==> config.mk <==
export PLATFORM = ihp-sg13g2
export DESIGN_NAME = brt_usb_20_rx_bit_decoder
export DESIGN_NICKNAME = d
export VERILOG_FILES = /design/src/rtl/brt_usb_20_rx_bit_decoder.sv
export SDC_FILE = /design/constraint.sdc
export NUM_CORES = 1
export LEC_CHECK = 0
export BUFFER_PORTS_ARGS = -buffer_cell sg13g2_buf_2
export CAP_MARGIN = 20
export CORE_MARGIN = 20
export CORE_UTILIZATION = 45
export DETAILED_ROUTE_END_ITERATION = 7
export MAX_ROUTING_LAYER = Metal4
export PLACE_DENSITY = 0.64
export SYNTH_ARGS = -nofsm -noshare
export SYNTH_HDL_FRONTEND = slang
export SYNTH_SLANG_ARGS = --single-unit
==> constraint.sdc <==
create_clock -name clk -period 2.05 [get_ports clk]
set_clock_uncertainty 0.15 [all_clocks]
set_input_delay 0 -clock clk [delete_from_list [all_inputs] [get_ports clk]]
set_output_delay 0 -clock clk [all_outputs]
set_load 0.03 [all_outputs]
==> src/rtl/brt_usb_20_rx_bit_decoder.sv <==
// ---------------------------------------------------------------------------
// brt_usb_20_rx_bit_decoder
//
// USB 2.0 receive bit-level decoder in the recovered-clock domain. One line
// sample arrives per bit_en strobe. The block decodes NRZI, strips stuffed
// bits, detects SYNC and EOP, and assembles LSB-first bytes. Its output is a
// byte stream with packet framing and error flags for the packet layer.
// It supports LS, FS and HS.
//
// Ports
//   clk        in  1  recovered bit-domain clock
//   rst_n      in  1  synchronous active-low reset
//   rx_en      in  1  receiver enable; low forces IDLE next cycle, no pkt_end
//   speed      in  2  0 LS, 1 FS, 2 HS (3 treated as FS); sampled in IDLE
//   bit_en     in  1  strobe: line_dp/line_dm hold a new bit sample
//   line_dp    in  1  sampled D+
//   line_dm    in  1  sampled D-
//   byte_data  out 8  assembled byte, valid with byte_valid
//   byte_valid out 1  one-cycle pulse per byte
//   pkt_start  out 1  one-cycle pulse when SYNC is accepted
//   pkt_end    out 1  one-cycle pulse on EOP or abort
//   pkt_err    out 1  qualifies pkt_end; 1 = packet bad
//   err_code   out 2  0 none, 1 stuff, 2 alignment/squelch, 3 SE0 in SYNC
//   rx_active  out 1  high from pkt_start through pkt_end inclusive
// ---------------------------------------------------------------------------
module brt_usb_20_rx_bit_decoder #(
  parameter int unsigned MIN_SYNC_ZEROS = 3,
  parameter int unsigned STUFF_LEN      = 6
) (
  input  logic       clk,
  input  logic       rst_n,
  input  logic       rx_en,
  input  logic [1:0] speed,
  input  logic       bit_en,
  input  logic       line_dp,
  input  logic       line_dm,
  output logic [7:0] byte_data,
  output logic       byte_valid,
  output logic       pkt_start,
  output logic       pkt_end,
  output logic       pkt_err,
  output logic [1:0] err_code,
  output logic       rx_active
);

  localparam logic [4:0] MIN_ZEROS_C = 5'(MIN_SYNC_ZEROS);
  localparam logic [2:0] STUFF_LEN_C = 3'(STUFF_LEN);
  localparam logic [4:0] ZERO_MAX_C  = 5'd31;

  typedef enum logic [2:0] {
    ST_IDLE      = 3'd0,
    ST_SYNC      = 3'd1,
    ST_DATA      = 3'd2,
    ST_EOP       = 3'd3,
    ST_WAIT_IDLE = 3'd4
  } state_e;

  state_e     state_q, state_d;
  logic [1:0] speed_q, speed_d;
  logic       prev_q, prev_d;          // previous J/K line state, 1 = J
  logic       prev_nxt_s;
  logic [4:0] zero_cnt_q, zero_cnt_d;
  logic [2:0] bit_cnt_q, bit_cnt_d;
  logic [2:0] ones_cnt_q, ones_cnt_d;
  logic [7:0] sreg_q, sreg_d;
  logic [7:0] byte_data_q, byte_data_d;
  logic       byte_valid_q, byte_valid_d;
  logic       pkt_start_q, pkt_start_d;
  logic       pkt_end_q, pkt_end_d;
  logic       pkt_err_q, pkt_err_d;
  logic [1:0] err_code_q, err_code_d;
  logic       rx_active_q, rx_active_d;

  logic [1:0] cur_speed_s;
  logic       is_ls_s, is_hs_s;
  logic       line_se0_s, line_j_s, dec_s;
  logic [7:0] sreg_shift_s;

  // Line-state and NRZI decode of the current sample
  always_comb begin
    // Speed is live while idle so the first K is decoded with the new speed.
    cur_speed_s  = (state_q == ST_IDLE) ? speed : speed_q;
    is_ls_s      = (cur_speed_s == 2'd0);
    is_hs_s      = (cur_speed_s == 2'd2);
    // {1,1} is illegal on the bus and is folded into SE0.
    line_se0_s   = (line_dp == line_dm);
    line_j_s     = !line_se0_s && (is_ls_s ? (!line_dp && line_dm) : (line_dp && !line_dm));
    dec_s        = (line_j_s == prev_q);
    sreg_shift_s = {dec_s, sreg_q[7:1]};
  end

  // Next-state logic for the decoder FSM and all registered outputs
  always_comb begin
    state_d      = state_q;
    speed_d      = (state_q == ST_IDLE) ? speed : speed_q;
    prev_nxt_s   = prev_q;
    zero_cnt_d   = zero_cnt_q;
    bit_cnt_d    = bit_cnt_q;
    ones_cnt_d   = ones_cnt_q;
    sreg_d       = sreg_q;
    byte_data_d  = byte_data_q;
    byte_valid_d = 1'b0;
    pkt_start_d  = 1'b0;
    pkt_end_d    = 1'b0;
    pkt_err_d    = 1'b0;
    err_code_d   = err_code_q;

    if (!rx_en) begin
      state_d = ST_IDLE;
    end else if (bit_en) begin
      case (state_q)
        ST_IDLE: begin
          if (!line_se0_s && !line_j_s) begin
            // First K against the preset J is the first SYNC zero.
            state_d    = ST_SYNC;
            zero_cnt_d = 5'd1;
            prev_nxt_s = 1'b0;
          end else begin
            state_d = ST_IDLE;
          end
        end

        ST_SYNC: begin
          if (line_se0_s) begin
            if (is_hs_s) begin
              state_d = ST_IDLE;
            end else begin
              state_d    = ST_WAIT_IDLE;
              err_code_d = 2'd3;
            end
          end else if (!dec_s) begin
            prev_nxt_s = line_j_s;
            zero_cnt_d = (zero_cnt_q == ZERO_MAX_C) ? zero_cnt_q : (zero_cnt_q + 5'd1);
          end else if (zero_cnt_q >= MIN_ZEROS_C) begin
            state_d     = ST_DATA;
            pkt_start_d = 1'b1;
            err_code_d  = 2'd0;
            bit_cnt_d   = 3'd0;
            ones_cnt_d  = 3'd0;
          end else begin
            state_d = ST_IDLE;
          end
        end

        ST_DATA: begin
          if (line_se0_s) begin
            if (is_hs_s) begin
              // Squelch in the middle of an HS packet: abort.
              state_d    = ST_IDLE;
              pkt_end_d  = 1'b1;
              pkt_err_d  = 1'b1;
              err_code_d = 2'd2;
            end else begin
              state_d    = ST_EOP;
              err_code_d = (bit_cnt_q != 3'd0) ? 2'd2 : err_code_q;
            end
          end else begin
            prev_nxt_s = line_j_s;
            if (ones_cnt_q == STUFF_LEN_C) begin
              if (!dec_s) begin
                // Stuffed zero: drop it without shifting.
                ones_cnt_d = 3'd0;
              end else if (is_hs_s) begin
                // HS EOP is a deliberate stuff violation; the partial byte is dropped.
                state_d   = ST_WAIT_IDLE;
                pkt_end_d = 1'b1;
                pkt_err_d = 1'b0;
              end else begin
                state_d    = ST_WAIT_IDLE;
                pkt_end_d  = 1'b1;
                pkt_err_d  = 1'b1;
                err_code_d = 2'd1;
              end
            end else begin
              sreg_d     = sreg_shift_s;
              ones_cnt_d = dec_s ? (ones_cnt_q + 3'd1) : 3'd0;
              bit_cnt_d  = bit_cnt_q + 3'd1;
              if (bit_cnt_q == 3'd7) begin
                byte_data_d  = sreg_shift_s;
                byte_valid_d = 1'b1;
              end else begin
                byte_valid_d = 1'b0;
              end
            end
          end
        end

        ST_EOP: begin
          if (line_se0_s) begin
            state_d = ST_EOP;
          end else if (line_j_s) begin
            state_d   = ST_IDLE;
            pkt_end_d = 1'b1;
            pkt_err_d = (err_code_q != 2'd0);
          end else begin
            state_d    = ST_WAIT_IDLE;
            pkt_end_d  = 1'b1;
            pkt_err_d  = 1'b1;
            err_code_d = 2'd2;
          end
        end

        ST_WAIT_IDLE: begin
          if (is_hs_s ? line_se0_s : line_j_s) begin
            state_d = ST_IDLE;
          end else begin
            state_d = ST_WAIT_IDLE;
          end
        end

        default: begin
          state_d = ST_IDLE;
        end
      endcase
    end else begin
      state_d = state_q;
    end

    // NRZI reference is preset to J whenever the FSM (re)enters IDLE.
    prev_d = (state_d == ST_IDLE) ? 1'b1 : prev_nxt_s;

    if (!rx_en) begin
      rx_active_d = 1'b0;
    end else if (pkt_start_d) begin
      rx_active_d = 1'b1;
    end else if (pkt_end_q) begin
      rx_active_d = 1'b0;
    end else begin
      rx_active_d = rx_active_q;
    end
  end

  // State and output registers with synchronous active-low reset
  always_ff @(posedge clk) begin
    if (!rst_n) begin
      state_q      <= ST_IDLE;
      speed_q      <= 2'd0;
      prev_q       <= 1'b1;
      zero_cnt_q   <= 5'd0;
      bit_cnt_q    <= 3'd0;
      ones_cnt_q   <= 3'd0;
      sreg_q       <= 8'd0;
      byte_data_q  <= 8'd0;
      byte_valid_q <= 1'b0;
      pkt_start_q  <= 1'b0;
      pkt_end_q    <= 1'b0;
      pkt_err_q    <= 1'b0;
      err_code_q   <= 2'd0;
      rx_active_q  <= 1'b0;
    end else begin
      state_q      <= state_d;
      speed_q      <= speed_d;
      prev_q       <= prev_d;
      zero_cnt_q   <= zero_cnt_d;
      bit_cnt_q    <= bit_cnt_d;
      ones_cnt_q   <= ones_cnt_d;
      sreg_q       <= sreg_d;
      byte_data_q  <= byte_data_d;
      byte_valid_q <= byte_valid_d;
      pkt_start_q  <= pkt_start_d;
      pkt_end_q    <= pkt_end_d;
      pkt_err_q    <= pkt_err_d;
      err_code_q   <= err_code_d;
      rx_active_q  <= rx_active_d;
    end
  end

  assign byte_data  = byte_data_q;
  assign byte_valid = byte_valid_q;
  assign pkt_start  = pkt_start_q;
  assign pkt_end    = pkt_end_q;
  assign pkt_err    = pkt_err_q;
  assign err_code   = err_code_q;
  assign rx_active  = rx_active_q;

endmodule
; ---- Word level (Yosys, flattened, before mapping)
; Cells that the tools add are included.
[totals]
regBits = 40
inputBits = 8
out_inout_bits = 15
word_cells = 155
[classes]
addsub = 3
n_lt_le_gt_ge = 1
eq_ne = 28
muxes = 74
bitwise = 6
reduce_logical = 29
[ops]
columns = op, n
row1 = 2-to-1 mux 3 bit, 20
row2 = 2-to-1 mux 2 bit, 15
row3 = 2-to-1 mux 1 bit, 27
row4 = != test 3 bit (second input constant), 7
row5 = 2-to-1 mux 5 bit, 4
row6 = != test 2 bit (second input constant), 9
row7 = AND reduction 8 bit, 2
row8 = one-hot mux 3 bit (5 select lines), 1
row9 = AND reduction 7 bit, 2
row10 = one-hot mux 3 bit (2 select lines), 2
row11 = AND reduction 12 bit, 1
row12 = one-hot mux 5 bit (2 select lines), 1
row13 = equality test 3 bit (second input constant), 3
row14 = nonzero test 3 bit, 3
row15 = nonzero test 2 bit, 4
row16 = adder 3 x 1 -> 3 bit (second input constant), 2
row17 = equality test 3 x 2 -> 1 bit (second input constant), 2
row18 = logical NOT 3 bit, 2
row19 = NOT 1 bit, 6
row20 = one-hot mux 2 bit (3 select lines), 1
row21 = AND reduction 6 bit, 1
row22 = OR reduction 6 bit, 1
row23 = adder 5 x 1 -> 5 bit (second input constant), 1
row24 = equality test 5 bit (second input constant), 1
row25 = other kinds (15), 23

; ---- Logic depth before layout (Yosys ltp)
; Gate-level depths: netlist (run 1).
[depth]
depth_word = 14
depth_mapped = 10
ltp_nobuf = 7

; ---- Worst setup path before layout (run 1)
; OpenSTA, ideal clock, no wires.
[synth_path]
path_type = flip-flop to flip-flop
start = register state_q[1]
end = register zero_cnt_q[1]
t_arrival_ps = 1457
slack_ps = 315
path_stages_with_launch = 9
path_buffers = 1
synth_period_minus_slack_ps = 1735
cell_sequence = dfrbpq_1 buf_8 nor3_2 mux2_2 mux2_2 xnor2_1 and4_1 mux2_1 o21ai_1
[synth_between]
elab_chain_len = 9
word_cells_on_any_way = 16
classes_between = 6 x eq/ne / 3 x mux / 7 x reduce/logical
[synth_lines]
columns = item, line_no
row1 = "start, declared", 58  ; state_e state_q, state_d;
row2 = "start signal, assigned", 251  ; state_q <= state_d;
row3 = logical NOT 3 bit, "82, 111"
row4 = 2-to-1 mux 2 bit, --
row5 = logical NOT 2 bit, 83  ; is_ls_s = (cur_speed_s == 2'd0);
row6 = 2-to-1 mux 1 bit, 87  ; line_j_s = !line_se0_s && (is_ls_s ? (!line_dp && line_dm) : (line_dp && !line_dm));
row7 = logical AND 1 bit, 87
row8 = logical NOT 1 bit, 113  ; if (!line_se0_s && !line_j_s) begin
row9 = logical AND 1 bit, 113
row10 = != test 2 x 1 -> 1 bit (no source line), --
row11 = AND reduction 7 bit (no source line), --
row12 = "end signal, assigned", 254  ; zero_cnt_q <= zero_cnt_d;
row13 = "end, declared", 62  ; logic [4:0] zero_cnt_q, zero_cnt_d;
; Several ways; a longest one is shown, not always the timed one.
; A chain may end at the register's enable or synchronous reset.

; ---- Worst setup path in the final report (run 1)
[layout_path]
start = register state_q[2]
end = register byte_data_q[3] (netlist: byte_data[3])
[layout_between]
elab_chain_len = 2
[layout_lines]
columns = item, line_no
row1 = equality test 3 x 2 -> 1 bit, 111  ; case (state_q)
row2 = AND reduction 6 bit (no source line), --
row3 = "end signal, assigned", 258  ; byte_data_q <= byte_data_d;
row4 = "end, declared", 66  ; logic [7:0] byte_data_q, byte_data_d;
; Every way passes these cells.

==> results by group, run 1 <==
Synth
  – Synth area leader: dfrbpq_1
  – Seq/Total Area, Yosys: 44.4%
  – Complex-gate fraction of the synthesized area: 15.3%
  – Area share of the largest cell type after synthesis: 44.4%
  – Top post-synthesis cells by area: dfrbpq_1 (44%), a21oi_1 (6.3%), o21ai_1 (5.9%), mux2_1 (5.1%), nor2_1 (4.7%)
  – Count of cell types in the netlist: 31
  – Synthesis warning total: 1
  – Simple-gate share of the synthesized area: 28.4%
  – Mux cell area share after synthesis: 5.99%
  – Xor and xnor area share after synthesis: 1.69%
  – FF+latch count, synth: 39
  – Cell Area, Synth: 0.00430 mm2
  – Cells after Synth: 287
  – Synth Area per Inst: 15.0 um2
  – Largest family of logic cells by synthesized area: simple AND/OR/NAND/NOR gates

STA
  – Period minus WS final: 1.90 ns
  – Setup TNS Final: 0 ns
  – Setup violators final: 0
  – Final Max Slew Viols: 0
  – Relative slew slack: 87.8%
  – Worst-Margin Slew: 0.307 ns
  – Number of max-fanout violations in the final report: 0
  – Final hold vios: 0
  – RSZ-0062 raised after global routing: no
  – FMAX: 0.527 GHz
  – Fin crit share: 92.5%

Clock tree
  – Reg clk slew, reported paths: 0.04 ns
  – CTS buffer count: 9
  – Maximum root-to-sink buffer count: 2
  – Sink Count: 39
  – CTS tree: built
  – Htree depth: 3
  – Worst skew pair latency: 0.23 ns
  – Root Driver: buf_4

Floorplanning
  – Num rows: 25
  – Die height: 138 um
  – Die Width: 138 um
  – # IOs: 23
  – Starting Density: 46.7%
  – Die area: 0.0190 mm2
  – Core Footprint: 0.00921 mm2
  – Tap cell count: 0

Cells and area
  – Share of layout cells above drive strength 1: 9.46%
  – Non-Filler Instances: 370
  – P&R area growth vs syn: 16.9%
  – Fillers: 538
  – Layout Nets: 379
  – Register area: 0.00191 mm2
  – Diodes inserted: 0
  – Area of the multi-input gates: 0.00221 mm2

Worst setup path
  – CP endpoint kind: register
  – Reg-to-reg slack, setup: 0.15 ns
  – CP top delay family: simple AND/OR/NAND/NOR gates
  – Crit path buf inv count: 2
  – Max Fanout on Critical Path: 8
  – Worst setup path startpoint: state_q[2]$_SDFF_PN0_
  – FF-to-FF path depth: 8
  – Crit-path cells: buf_1 > nand2b_1 > nand2b_1 > nor4_1 > nand2_1 > buf_1 > mux2_1 > and2_1
  – Crit-path slowest cell: nor4_1
  – Crit Path Class: register to register
  – Critical Path Max Stage Delay: 0.25 ns
  – Critical path required time: 2.01 ns
  – CP Launch Type: register
  – Worst R2R End: byte_data[3]$_SDFFE_PN0P_
  – Arrival @ worst endpoint: 1.85 ns
  – R2r startpoint: state_q[2]$_SDFF_PN0_

Routing
  – Via count: 2228
  – Wire length on Metal2: 4260 um
  – Wirelength per Cell: 22.4 um
  – Drt total wl: 8290 um
  – First drt pass iteration count: 4
  – Top routing layer in use: Metal4
  – Metal3 Wirelength: 3670 um
  – WL Metal4: 364 um
  – Routed vias/inst: 6.02
  – DRC: 0
  – DRT iter0 DRCs: 211
  – Remaining antenna violation count: 0

Global route
  – Vias in the first global route: 2333
  – First-pass GRT wire length: 13900 um
  – Antenna violations before repair: 0
  – All-layer global routing usage: 8.85%
  – Residual overflow from global routing: 0
  – Largest net degree at the start of global routing: 9

Place
  – Routability cong.: 0.613
  – Inst Count DP: 355
  – Port Buf Inserts: 22
  – Post-DP HPWL: 6460 um

Power
  – Power density cells: 300 mW/mm2
  – Leak: 278 nW
  – VDD IR-drop max: 2.25 mV

Worst hold path
  – Hold EP: zero_cnt_q[0]$_SDFFE_PN0P_
  – Hold Path Origin: line_dm
  – Worst hold path stage count: 5
  – Hold Path Class: input port to register

Flow run
  – Total of max-cap violations: 0

Run status
  – Run status: complete, no violations
sequential cells by signal, summed over array words and instances, names as in the netlist, 2 cells and up:
name,flops
speed_q,2
byte_data,8
state_q,3
ones_cnt_q,3
bit_cnt_q,3
sreg_q,7
err_code,2
zero_cnt_q,5
what timing repair did:
item / in CTS / in global routing
hold buffers: 5 / 0
resized for setup: 0 / 0
setup buffers: 0 / 0
endpoints found under the hold margin: 13 / 0
worst reg2reg max path, stage by stage (launching register included):
cell and delay, ns:
dfrbpq_1 0.21, buf_1 0.14, nand2b_1 0.19, nand2b_1 0.20, nor4_1 0.26, nand2_1 0.16
buf_1 0.22, mux2_1 0.18, and2_1 0.08
layer usage:
metal	up-vias	GRT usage, %
Metal1	1169	-
Metal2	989	16.3
Metal3	70	9.77
Metal4	0	0.147
Metal5	-	-
synth_stat cells, drive strengths merged:
master and count:
nor2b 11, or2 4, nand3b 4, a221oi 5, xnor2 4, nor4 3, a22oi 2, nor2 28
nand2 27, xor2 1, and4 2, inv 10, or3 1, nand4 10, nand3 12, nor3 12
and3 3, o21ai 28, buf 13, tiehi 1, and2 10, a21oi 30, mux2 14, dfrbpq 39
a21o 3, nand2b 10
cells by family (layout without fill, tap and decap cells):
family,after synthesis,in the layout
AND/OR/NAND/NOR,137,137
AO/OA/AOI/OAI,68,68
flip-flops,39,39
buffers and inverters,23,68
multiplexers,14,14
XOR/XNOR,5,5
other,1,39
worst max path at each step:
stage / endpoint / slack (ns) / cells after the start
after floorplan: zero_cnt_q[1]$_SDFFE_PN0P_ / 0.32 / 8
after global placement: byte_data[6]$_SDFFE_PN0P_ / 0.17 / 8
after detailed placement: byte_data[3]$_SDFFE_PN0P_ / 0.18 / 8
after CTS: byte_data[3]$_SDFFE_PN0P_ / 0.17 / 8
after global routing: byte_data[5]$_SDFFE_PN0P_ / 0.03 / 8
final: byte_data[3]$_SDFFE_PN0P_ / 0.15 / 8
area by class of cell:
| cell class | count | share of cell area [%] |
|---|---|---|
| tie | 39 | 5.63 |
| clock inverter | 1 | 0.108 |
| multi-input combinational | 224 | 44.0 |
| inverter | 10 | 1.08 |
| sequential | 39 | 38.0 |
| timing repair buffer | 48 | 8.63 |
| clock buffer | 9 | 2.60 |
stage by stage:
step | util (%) | hold slack, ns | cell area (um2) | worst slack (ns) | total power [mW]
global placement | 52.2 | 0.0475 | 4810 | 0.169 | 1.18
CTS | 54.6 | 0.100 | 5030 | 0.168 | 1.52
detailed placement | 52.2 | 0.0521 | 4810 | 0.182 | 1.18
global route | 54.6 | 0.152 | 5030 | 0.0284 | 1.57
finish | 54.6 | 0.111 | 5030 | 0.154 | 1.51
floorplan | - | -0.0595 | 4580 | 0.315 | 1.14
cell usage in the layout (no fill, tap or decap):
cell and instances:
dfrbpq_1 39, tiehi 39, a21oi_1 30, nor2_1 28
o21ai_1 28, nand2_1 27, buf_2 22, buf_1 21
mux2_1 12, nand3_1 12, inv_1 11, nor2b_1 11
nand2b_1 10, nor3_1 10, nand4_1 10, and2_1 10
buf_4 9, a221oi_1 5, dlygate4sd3_1 5, nand3b_1 4
xnor2_1 4, or2_1 4, nor4_1 3, and3_1 3
a21o_1 3, nor3_2 2, mux2_2 2, a22oi_1 2
and4_1 2, xor2_1 1, or3_1 1
report_power, final:
group | switching, mW | internal [mW]
clock | 0.170 | 0.162
combinational | 0.0868 | 0.0489
sequential | 0.00469 | 1.03
total | 0.262 | 1.24
(Power assumes the default switching activity.)
==> inputs of run 2 (changes only) <==
Settings changed: CTS_CLUSTER_DIAMETER from default to 50, HOLD_SLACK_MARGIN from default to 0.15.
==> run 2 against run 1 <==
Cell count is 1.6% higher. Wire length up 0.41%. Worst setup slack got worse by 0.00081 ns. Via count up 1.2%. Maximum frequency is essentially flat. Critical path type unchanged. Largest cell class unchanged. Largest power group unchanged.
==> results by group, run 2 (same netlist as run 1, synthesis figures left out) <==
STA
  – RSZ-0062 raised after global routing: no (unchanged)
  – FMAX: 0.527 GHz (about the same)
  – Period minus WS final: 1.90 ns (about the same)
  – Number of max-fanout violations in the final report: 0 (unchanged)
  – Setup TNS Final: 0 ns (unchanged)
  – Relative slew slack: 87.6% (was 87.8%)
  – Fin crit share: 92.5% (about the same)
  – Final hold vios: 0 (unchanged)
  – Minimum hold slack: 0.157 ns (was 0.111 ns)
  – Setup violators final: 0 (unchanged)
  – Worst-Margin Slew: 0.312 ns (was 0.307 ns)
  – Final Max Slew Viols: 0 (unchanged)

Clock tree
  – Post-CTS resize count: 0 (unchanged)
  – CTS tree: built (unchanged)
  – Root Driver: buf_4 (unchanged)
  – Hold Buf Count CTS: 11 (was 5)
  – Post-CTS setup buffer count: 0 (unchanged)
  – Htree depth: 3 (unchanged)
  – Worst skew pair latency: 0.23 ns (about the same)
  – Maximum root-to-sink buffer count: 2 (unchanged)
  – Reg clk slew, reported paths: 0.05 ns (was 0.04 ns)
  – Sink Count: 39 (unchanged)
  – CTS buffer count: 9 (unchanged)

Place
  – Routability cong.: 0.613 (unchanged)
  – Post-DP HPWL: 6460 um (unchanged)
  – Inst Count DP: 355 (unchanged)
  – Port Buf Inserts: 22 (unchanged)
  – Area after DPL: 0.00481 mm2 (unchanged)

Routing
  – Wire length on Metal2: 4240 um (was 4260 um)
  – Routed vias/inst: 6.00 (was 6.02)
  – Drt total wl: 8330 um (was 8290 um)
  – DRT iter0 DRCs: 218 (was 211)
  – Via count: 2255 (was 2228)
  – Wirelength per Cell: 22.1 um (was 22.4 um)
  – Metal3 Wirelength: 3680 um (was 3670 um)
  – First drt pass iteration count: 4 (unchanged)
  – WL Metal4: 403 um (was 364 um)
  – Remaining antenna violation count: 0 (unchanged)
  – DRC: 0 (unchanged)

Worst setup path
  – Max Fanout on Critical Path: 8 (unchanged)
  – Crit-path cells: buf_1 > nand2b_1 > nand2b_1 > nor4_1 > nand2_1 > buf_1 > mux2_1 > and2_1 (unchanged)
  – Crit-path slowest cell: nor4_1 (unchanged)
  – CP Launch Type: register (unchanged)
  – CP endpoint kind: register (unchanged)
  – CP Depth: 8 (unchanged)
  – Critical Path Max Stage Delay: 0.25 ns (about the same)
  – Crit path buf inv count: 2 (unchanged)
  – Crit Path Class: register to register (unchanged)
  – Critical path required time: 2.01 ns (about the same)
  – Arrival @ worst endpoint: 1.85 ns (about the same)
  – FF-to-FF path depth: 8 (unchanged)
  – CP top delay family: simple AND/OR/NAND/NOR gates (unchanged)

Cells and area
  – Non-Filler Instances: 376 (was 370)
  – Share of layout cells above drive strength 1: 9.31% (was 9.46%)
  – Diodes inserted: 0 (unchanged)
  – Largest register FFs: 8 (unchanged)
  – Most frequent cells in the layout: dfrbpq_1 (39), tiehi (39), a21oi_1 (30) (unchanged)
  – P&R area growth vs syn: 19.1% (was 16.9%)
  – Post-Layout Inst Area: 0.00513 mm2 (was 0.00503 mm2)
  – Layout Nets: 385 (was 379)

Global route
  – Largest net degree at the start of global routing: 9 (unchanged)
  – All-layer global routing usage: 8.91% (was 8.85%)
  – First-pass GRT wire length: 13900 um (about the same)
  – Antenna violations before repair: 0 (unchanged)
  – Vias in the first global route: 2348 (was 2333)
  – Residual overflow from global routing: 0 (unchanged)

Power
  – Power density cells: 295 mW/mm2 (was 300 mW/mm2)
  – VDD IR-drop max: 2.50 mV (was 2.25 mV)
  – Leak: 274 nW (was 278 nW)

Run status
  – Run status: complete, no violations (unchanged)

Floorplanning
  – # IOs: 23 (unchanged)
  – Die height: 138 um (unchanged)
  – Core Footprint: 0.00921 mm2 (unchanged)
  – Die Width: 138 um (unchanged)
  – Tap cell count: 0 (unchanged)
  – Die area: 0.0190 mm2 (unchanged)
  – Starting Density: 46.7% (unchanged)
  – Num rows: 25 (unchanged)

Flow run
  – Total of max-cap violations: 0 (unchanged)

Worst hold path
  – Hold Path Class: register to register (was input port to register)
  – Worst hold path stage count: 2 (was 5)
run 2: final cells by class:
class / instances / area (um2)
repair buffers: 54 / 532
clock buffers: 9 / 131
flip-flops and latches: 39 / 1910
clock inverters: 1 / 5.44
tie cells: 39 / 283
fillers: 533 / 4080
multi-input cells: 224 / 2210
inverters: 10 / 54.4
run 2: report_power, final:
part / total, mW / switching [mW] / internal [mW]
clock network: 0.334 / 0.171 / 0.162
registers: 1.04 / 0.00474 / 1.03
logic: 0.142 / 0.0880 / 0.0543
run 2: final timing paths:
check                                             from                        end  slack [ns]
worst max-delay path             state_q[2]$_SDFF_PN0_  byte_data[3]$_SDFFE_PN0P_        0.15
worst min-delay path            sreg_q[7]$_SDFFE_PN0P_     sreg_q[6]$_SDFFE_PN0P_        0.16
worst max register to register   state_q[2]$_SDFF_PN0_  byte_data[3]$_SDFFE_PN0P_        0.15
worst min register to register  sreg_q[7]$_SDFFE_PN0P_     sreg_q[6]$_SDFFE_PN0P_        0.16
run 2: per-stage QoR:
stage | worst slack, ns | power (mW) | utilization, %
after floorplan | 0.315 | 1.14 | -
final | 0.153 | 1.51 | 55.7
after CTS | 0.168 | 1.53 | 55.7
after global routing | 0.0284 | 1.57 | 55.7
after detailed placement | 0.182 | 1.18 | 52.2
after global placement | 0.169 | 1.18 | 52.2
run 2: worst reg2reg max path, stage by stage (launching register included):
cell and delay, ns:
dfrbpq_1 0.21, buf_1 0.14, nand2b_1 0.19, nand2b_1 0.20, nor4_1 0.26, nand2_1 0.16
buf_1 0.22, mux2_1 0.18, and2_1 0.08
run 2: metal layers:
metal	part of all wire, %	up-vias	GRT usage, %
Metal5	0	-	-
Metal4	4.8	0	0.147
Metal3	44	79	9.79
Metal2	51	995	16.5
Metal1	-	1181	-
==> inputs of run 3 (changes only) <==
Settings changed: CORE_ASPECT_RATIO from default to 1.25.
Clock period 2.05 ns to 2.1 ns, I/O delays scaled along.
==> run 3 against run 2 <==
Hold slack better by 0.0016 ns. Worst setup slack worse by 0.015 ns. Global-route usage is 0.32 points lower. Flip-flop and latch count stayed put. Critical endpoint is now rx_active$_SDFFE_PN0P_. Clock power is 4% lower. Via count hardly changed.
==> results by group, run 3 (same netlist as run 1, synthesis figures left out) <==
Worst setup path
  – Crit-path slowest cell: dlygate4sd3_1 (was nor4_1)
  – CP Launch Type: register (unchanged)
  – Critical path required time: 2.06 ns (was 2.01 ns)
  – Arrival @ worst endpoint: 1.92 ns (was 1.85 ns)
  – Critical Path Max Stage Delay: 0.36 ns (was 0.25 ns)
  – Setup crit end: rx_active$_SDFFE_PN0P_ (was byte_data[3]$_SDFFE_PN0P_)
  – FF-to-FF path depth: 8 (unchanged)
  – Crit-path cells: buf_1 > nor2b_2 > nor2b_2 > nand3_1 > mux2_1 > o21ai_1 > and3_1 > dlygate4sd3_1 (was buf_1 > nand2b_1 > nand2b_1 > nor4_1 > nand2_1 > buf_1 > mux2_1 > and2_1)
  – R2r startpoint: state_q[0]$_SDFF_PN0_ (was state_q[2]$_SDFF_PN0_)
  – Most used cell, CP: nor2b_2
  – Reg-to-reg slack, setup: 0.14 ns (was 0.15 ns)
  – CP Depth: 8 (unchanged)
  – CP endpoint kind: register (unchanged)
  – Crit Path Class: register to register (unchanged)
  – CP top delay family: simple AND/OR/NAND/NOR gates (unchanged)
  – Crit path buf inv count: 2 (unchanged)
  – Worst setup path startpoint: state_q[0]$_SDFF_PN0_ (was state_q[2]$_SDFF_PN0_)
  – Max Fanout on Critical Path: 7 (was 8)
  – Worst R2R End: rx_active$_SDFFE_PN0P_ (was byte_data[3]$_SDFFE_PN0P_)

Cells and area
  – P&R area growth vs syn: 18.7% (was 19.1%)
  – Most frequent cells in the layout: dfrbpq_1 (39), tiehi (39), a21oi_1 (30) (unchanged)
  – Share of layout cells above drive strength 1: 9.87% (was 9.31%)
  – Core Util, Final: 55.5% (was 55.7%)
  – Largest register FFs: 8 (unchanged)
  – Non-Filler Instances: 375 (was 376)
  – Post-Layout Inst Area: 0.00511 mm2 (was 0.00513 mm2)
  – Fillers: 530 (was 533)
  – Diodes inserted: 0 (unchanged)
  – Layout Nets: 384 (was 385)

Place
  – Inst Count DP: 356 (was 355)
  – Port Buf Inserts: 22 (unchanged)
  – Area after DPL: 0.00482 mm2 (was 0.00481 mm2)
  – Post-DP HPWL: 6440 um (was 6460 um)
  – Routability cong.: 0.591 (was 0.613)

Global route
  – Residual overflow from global routing: 0 (unchanged)
  – Largest net degree at the start of global routing: 9 (unchanged)
  – All-layer global routing usage: 8.58% (was 8.91%)
  – First-pass GRT wire length: 13200 um (was 13900 um)
  – Antenna violations before repair: 0 (unchanged)
  – Vias in the first global route: 2199 (was 2348)

STA
  – Fin crit share: 93.4% (was 92.5%)
  – Setup TNS Final: 0 ns (unchanged)
  – Number of max-fanout violations in the final report: 0 (unchanged)
  – Setup violators final: 0 (unchanged)
  – RSZ-0062 raised after global routing: no (unchanged)
  – Final hold vios: 0 (unchanged)
  – Final Max Slew Viols: 0 (unchanged)
  – Relative slew slack: 87.0% (was 87.6%)
  – FMAX: 0.510 GHz (was 0.527 GHz)
  – Period minus WS final: 1.96 ns (was 1.90 ns)
  – Worst-Margin Slew: 0.327 ns (was 0.312 ns)

Routing
  – Routed vias/inst: 6.02 (was 6.00)
  – First drt pass iteration count: 4 (unchanged)
  – Wirelength per Cell: 21.7 um (was 22.1 um)
  – DRT iter0 DRCs: 147 (was 218)
  – Via count: 2257 (was 2255)
  – Remaining antenna violation count: 0 (unchanged)
  – DRC: 0 (unchanged)
  – Drt total wl: 8150 um (was 8330 um)

Floorplanning
  – Die height: 149 um (was 138 um)
  – Die area: 0.0190 mm2 (about the same)
  – Die Width: 127 um (was 138 um)
  – Starting Density: 46.8% (was 46.7%)
  – Core Footprint: 0.00920 mm2 (was 0.00921 mm2)
  – # IOs: 23 (unchanged)
  – Tap cell count: 0 (unchanged)
  – Num rows: 28 (was 25)

Clock tree
  – Root Driver: buf_4 (unchanged)
  – Reg clk slew, reported paths: 0.04 ns (was 0.05 ns)
  – CTS tree: built (unchanged)
  – Maximum root-to-sink buffer count: 2 (unchanged)
  – Htree depth: 3 (unchanged)
  – CTS buffer count: 9 (unchanged)
  – Sink Count: 39 (unchanged)
  – Post-CTS setup buffer count: 0 (unchanged)
  – Worst skew pair latency: 0.23 ns (about the same)

Flow run
  – Total of max-cap violations: 0 (unchanged)

Power
  – Power density cells: 287 mW/mm2 (was 295 mW/mm2)
  – VDD IR-drop max: 2.77 mV (was 2.50 mV)
  – Leak: 274 nW (about the same)

Run status
  – Run status: complete, no violations (unchanged)

Worst hold path
  – Hold Path Class: register to register (unchanged)
run 3: power by group:
group | internal, mW | switching [mW]
combinational | 0.0506 | 0.0831
clock | 0.158 | 0.162
sequential | 1.01 | 0.00459
run 3: worst min path at each step:
stage,startpoint,to,slack (ns),depth (start not counted)
2_1_floorplan,rx_en,rx_active$_SDFFE_PN0P_,-0.06,1
3_3_place_gp,speed[0],speed_q[0]$_SDFF_PN0_,0.04,3
3_5_place_dp,speed[1],speed_q[1]$_SDFF_PN0_,0.05,3
4_1_cts,sreg_q[4]$_SDFFE_PN0P_,sreg_q[3]$_SDFFE_PN0P_,0.16,2
5_1_grt,speed[1],speed_q[1]$_SDFF_PN0_,0.17,4
6_report,byte_data[7]$_SDFFE_PN0P_,byte_data[7]$_SDFFE_PN0P_,0.16,2
run 3: stage by stage:
stage | hold slack, ns | power (mW) | worst slack, ns
floorplan | -0.0595 | 1.11 | 0.365
global placement | 0.0399 | 1.15 | 0.262
detailed placement | 0.0454 | 1.15 | 0.182
CTS | 0.158 | 1.48 | 0.0171
global route | 0.172 | 1.53 | 0.0255
finish | 0.159 | 1.47 | 0.138
run 3: cell type report:
class                      count  area, um2  share of cell area (%)
inverter                      10       54.4                    1.07
timing repair buffer          53        506                    9.91
clock buffer                   9        131                    2.56
clock inverter                 1       5.44                   0.107
multi-input combinational    224       2220                    43.4
tie                           39        283                    5.54
sequential                    39       1910                    37.4
run 3: worst register-to-register path: cells and delay by family (launching register included):
family / cells / stage delay, ns
muxes: 1 / 0.19
DFF: 1 / 0.24
AOI/OAI and AO/OA: 1 / 0.10
and+or+nand+nor: 4 / 0.63
buffers and inverters: 2 / 0.54
run 3: layer usage:
metal	track usage [%]	part of all wire, %	vias to the layer above	wire (um)
Metal4	0.401	5.9	0	480
Metal3	8.75	41	98	3300
Metal5	-	0	-	0
Metal2	16.5	54	980	4360
Metal1	-	-	1179	-
run 3: repair_timing:
action,CTS,global route
gates resized for setup,0,2
endpoints found under the hold margin,29,0
hold buffers,9,0
endpoints found under the setup margin,0,1
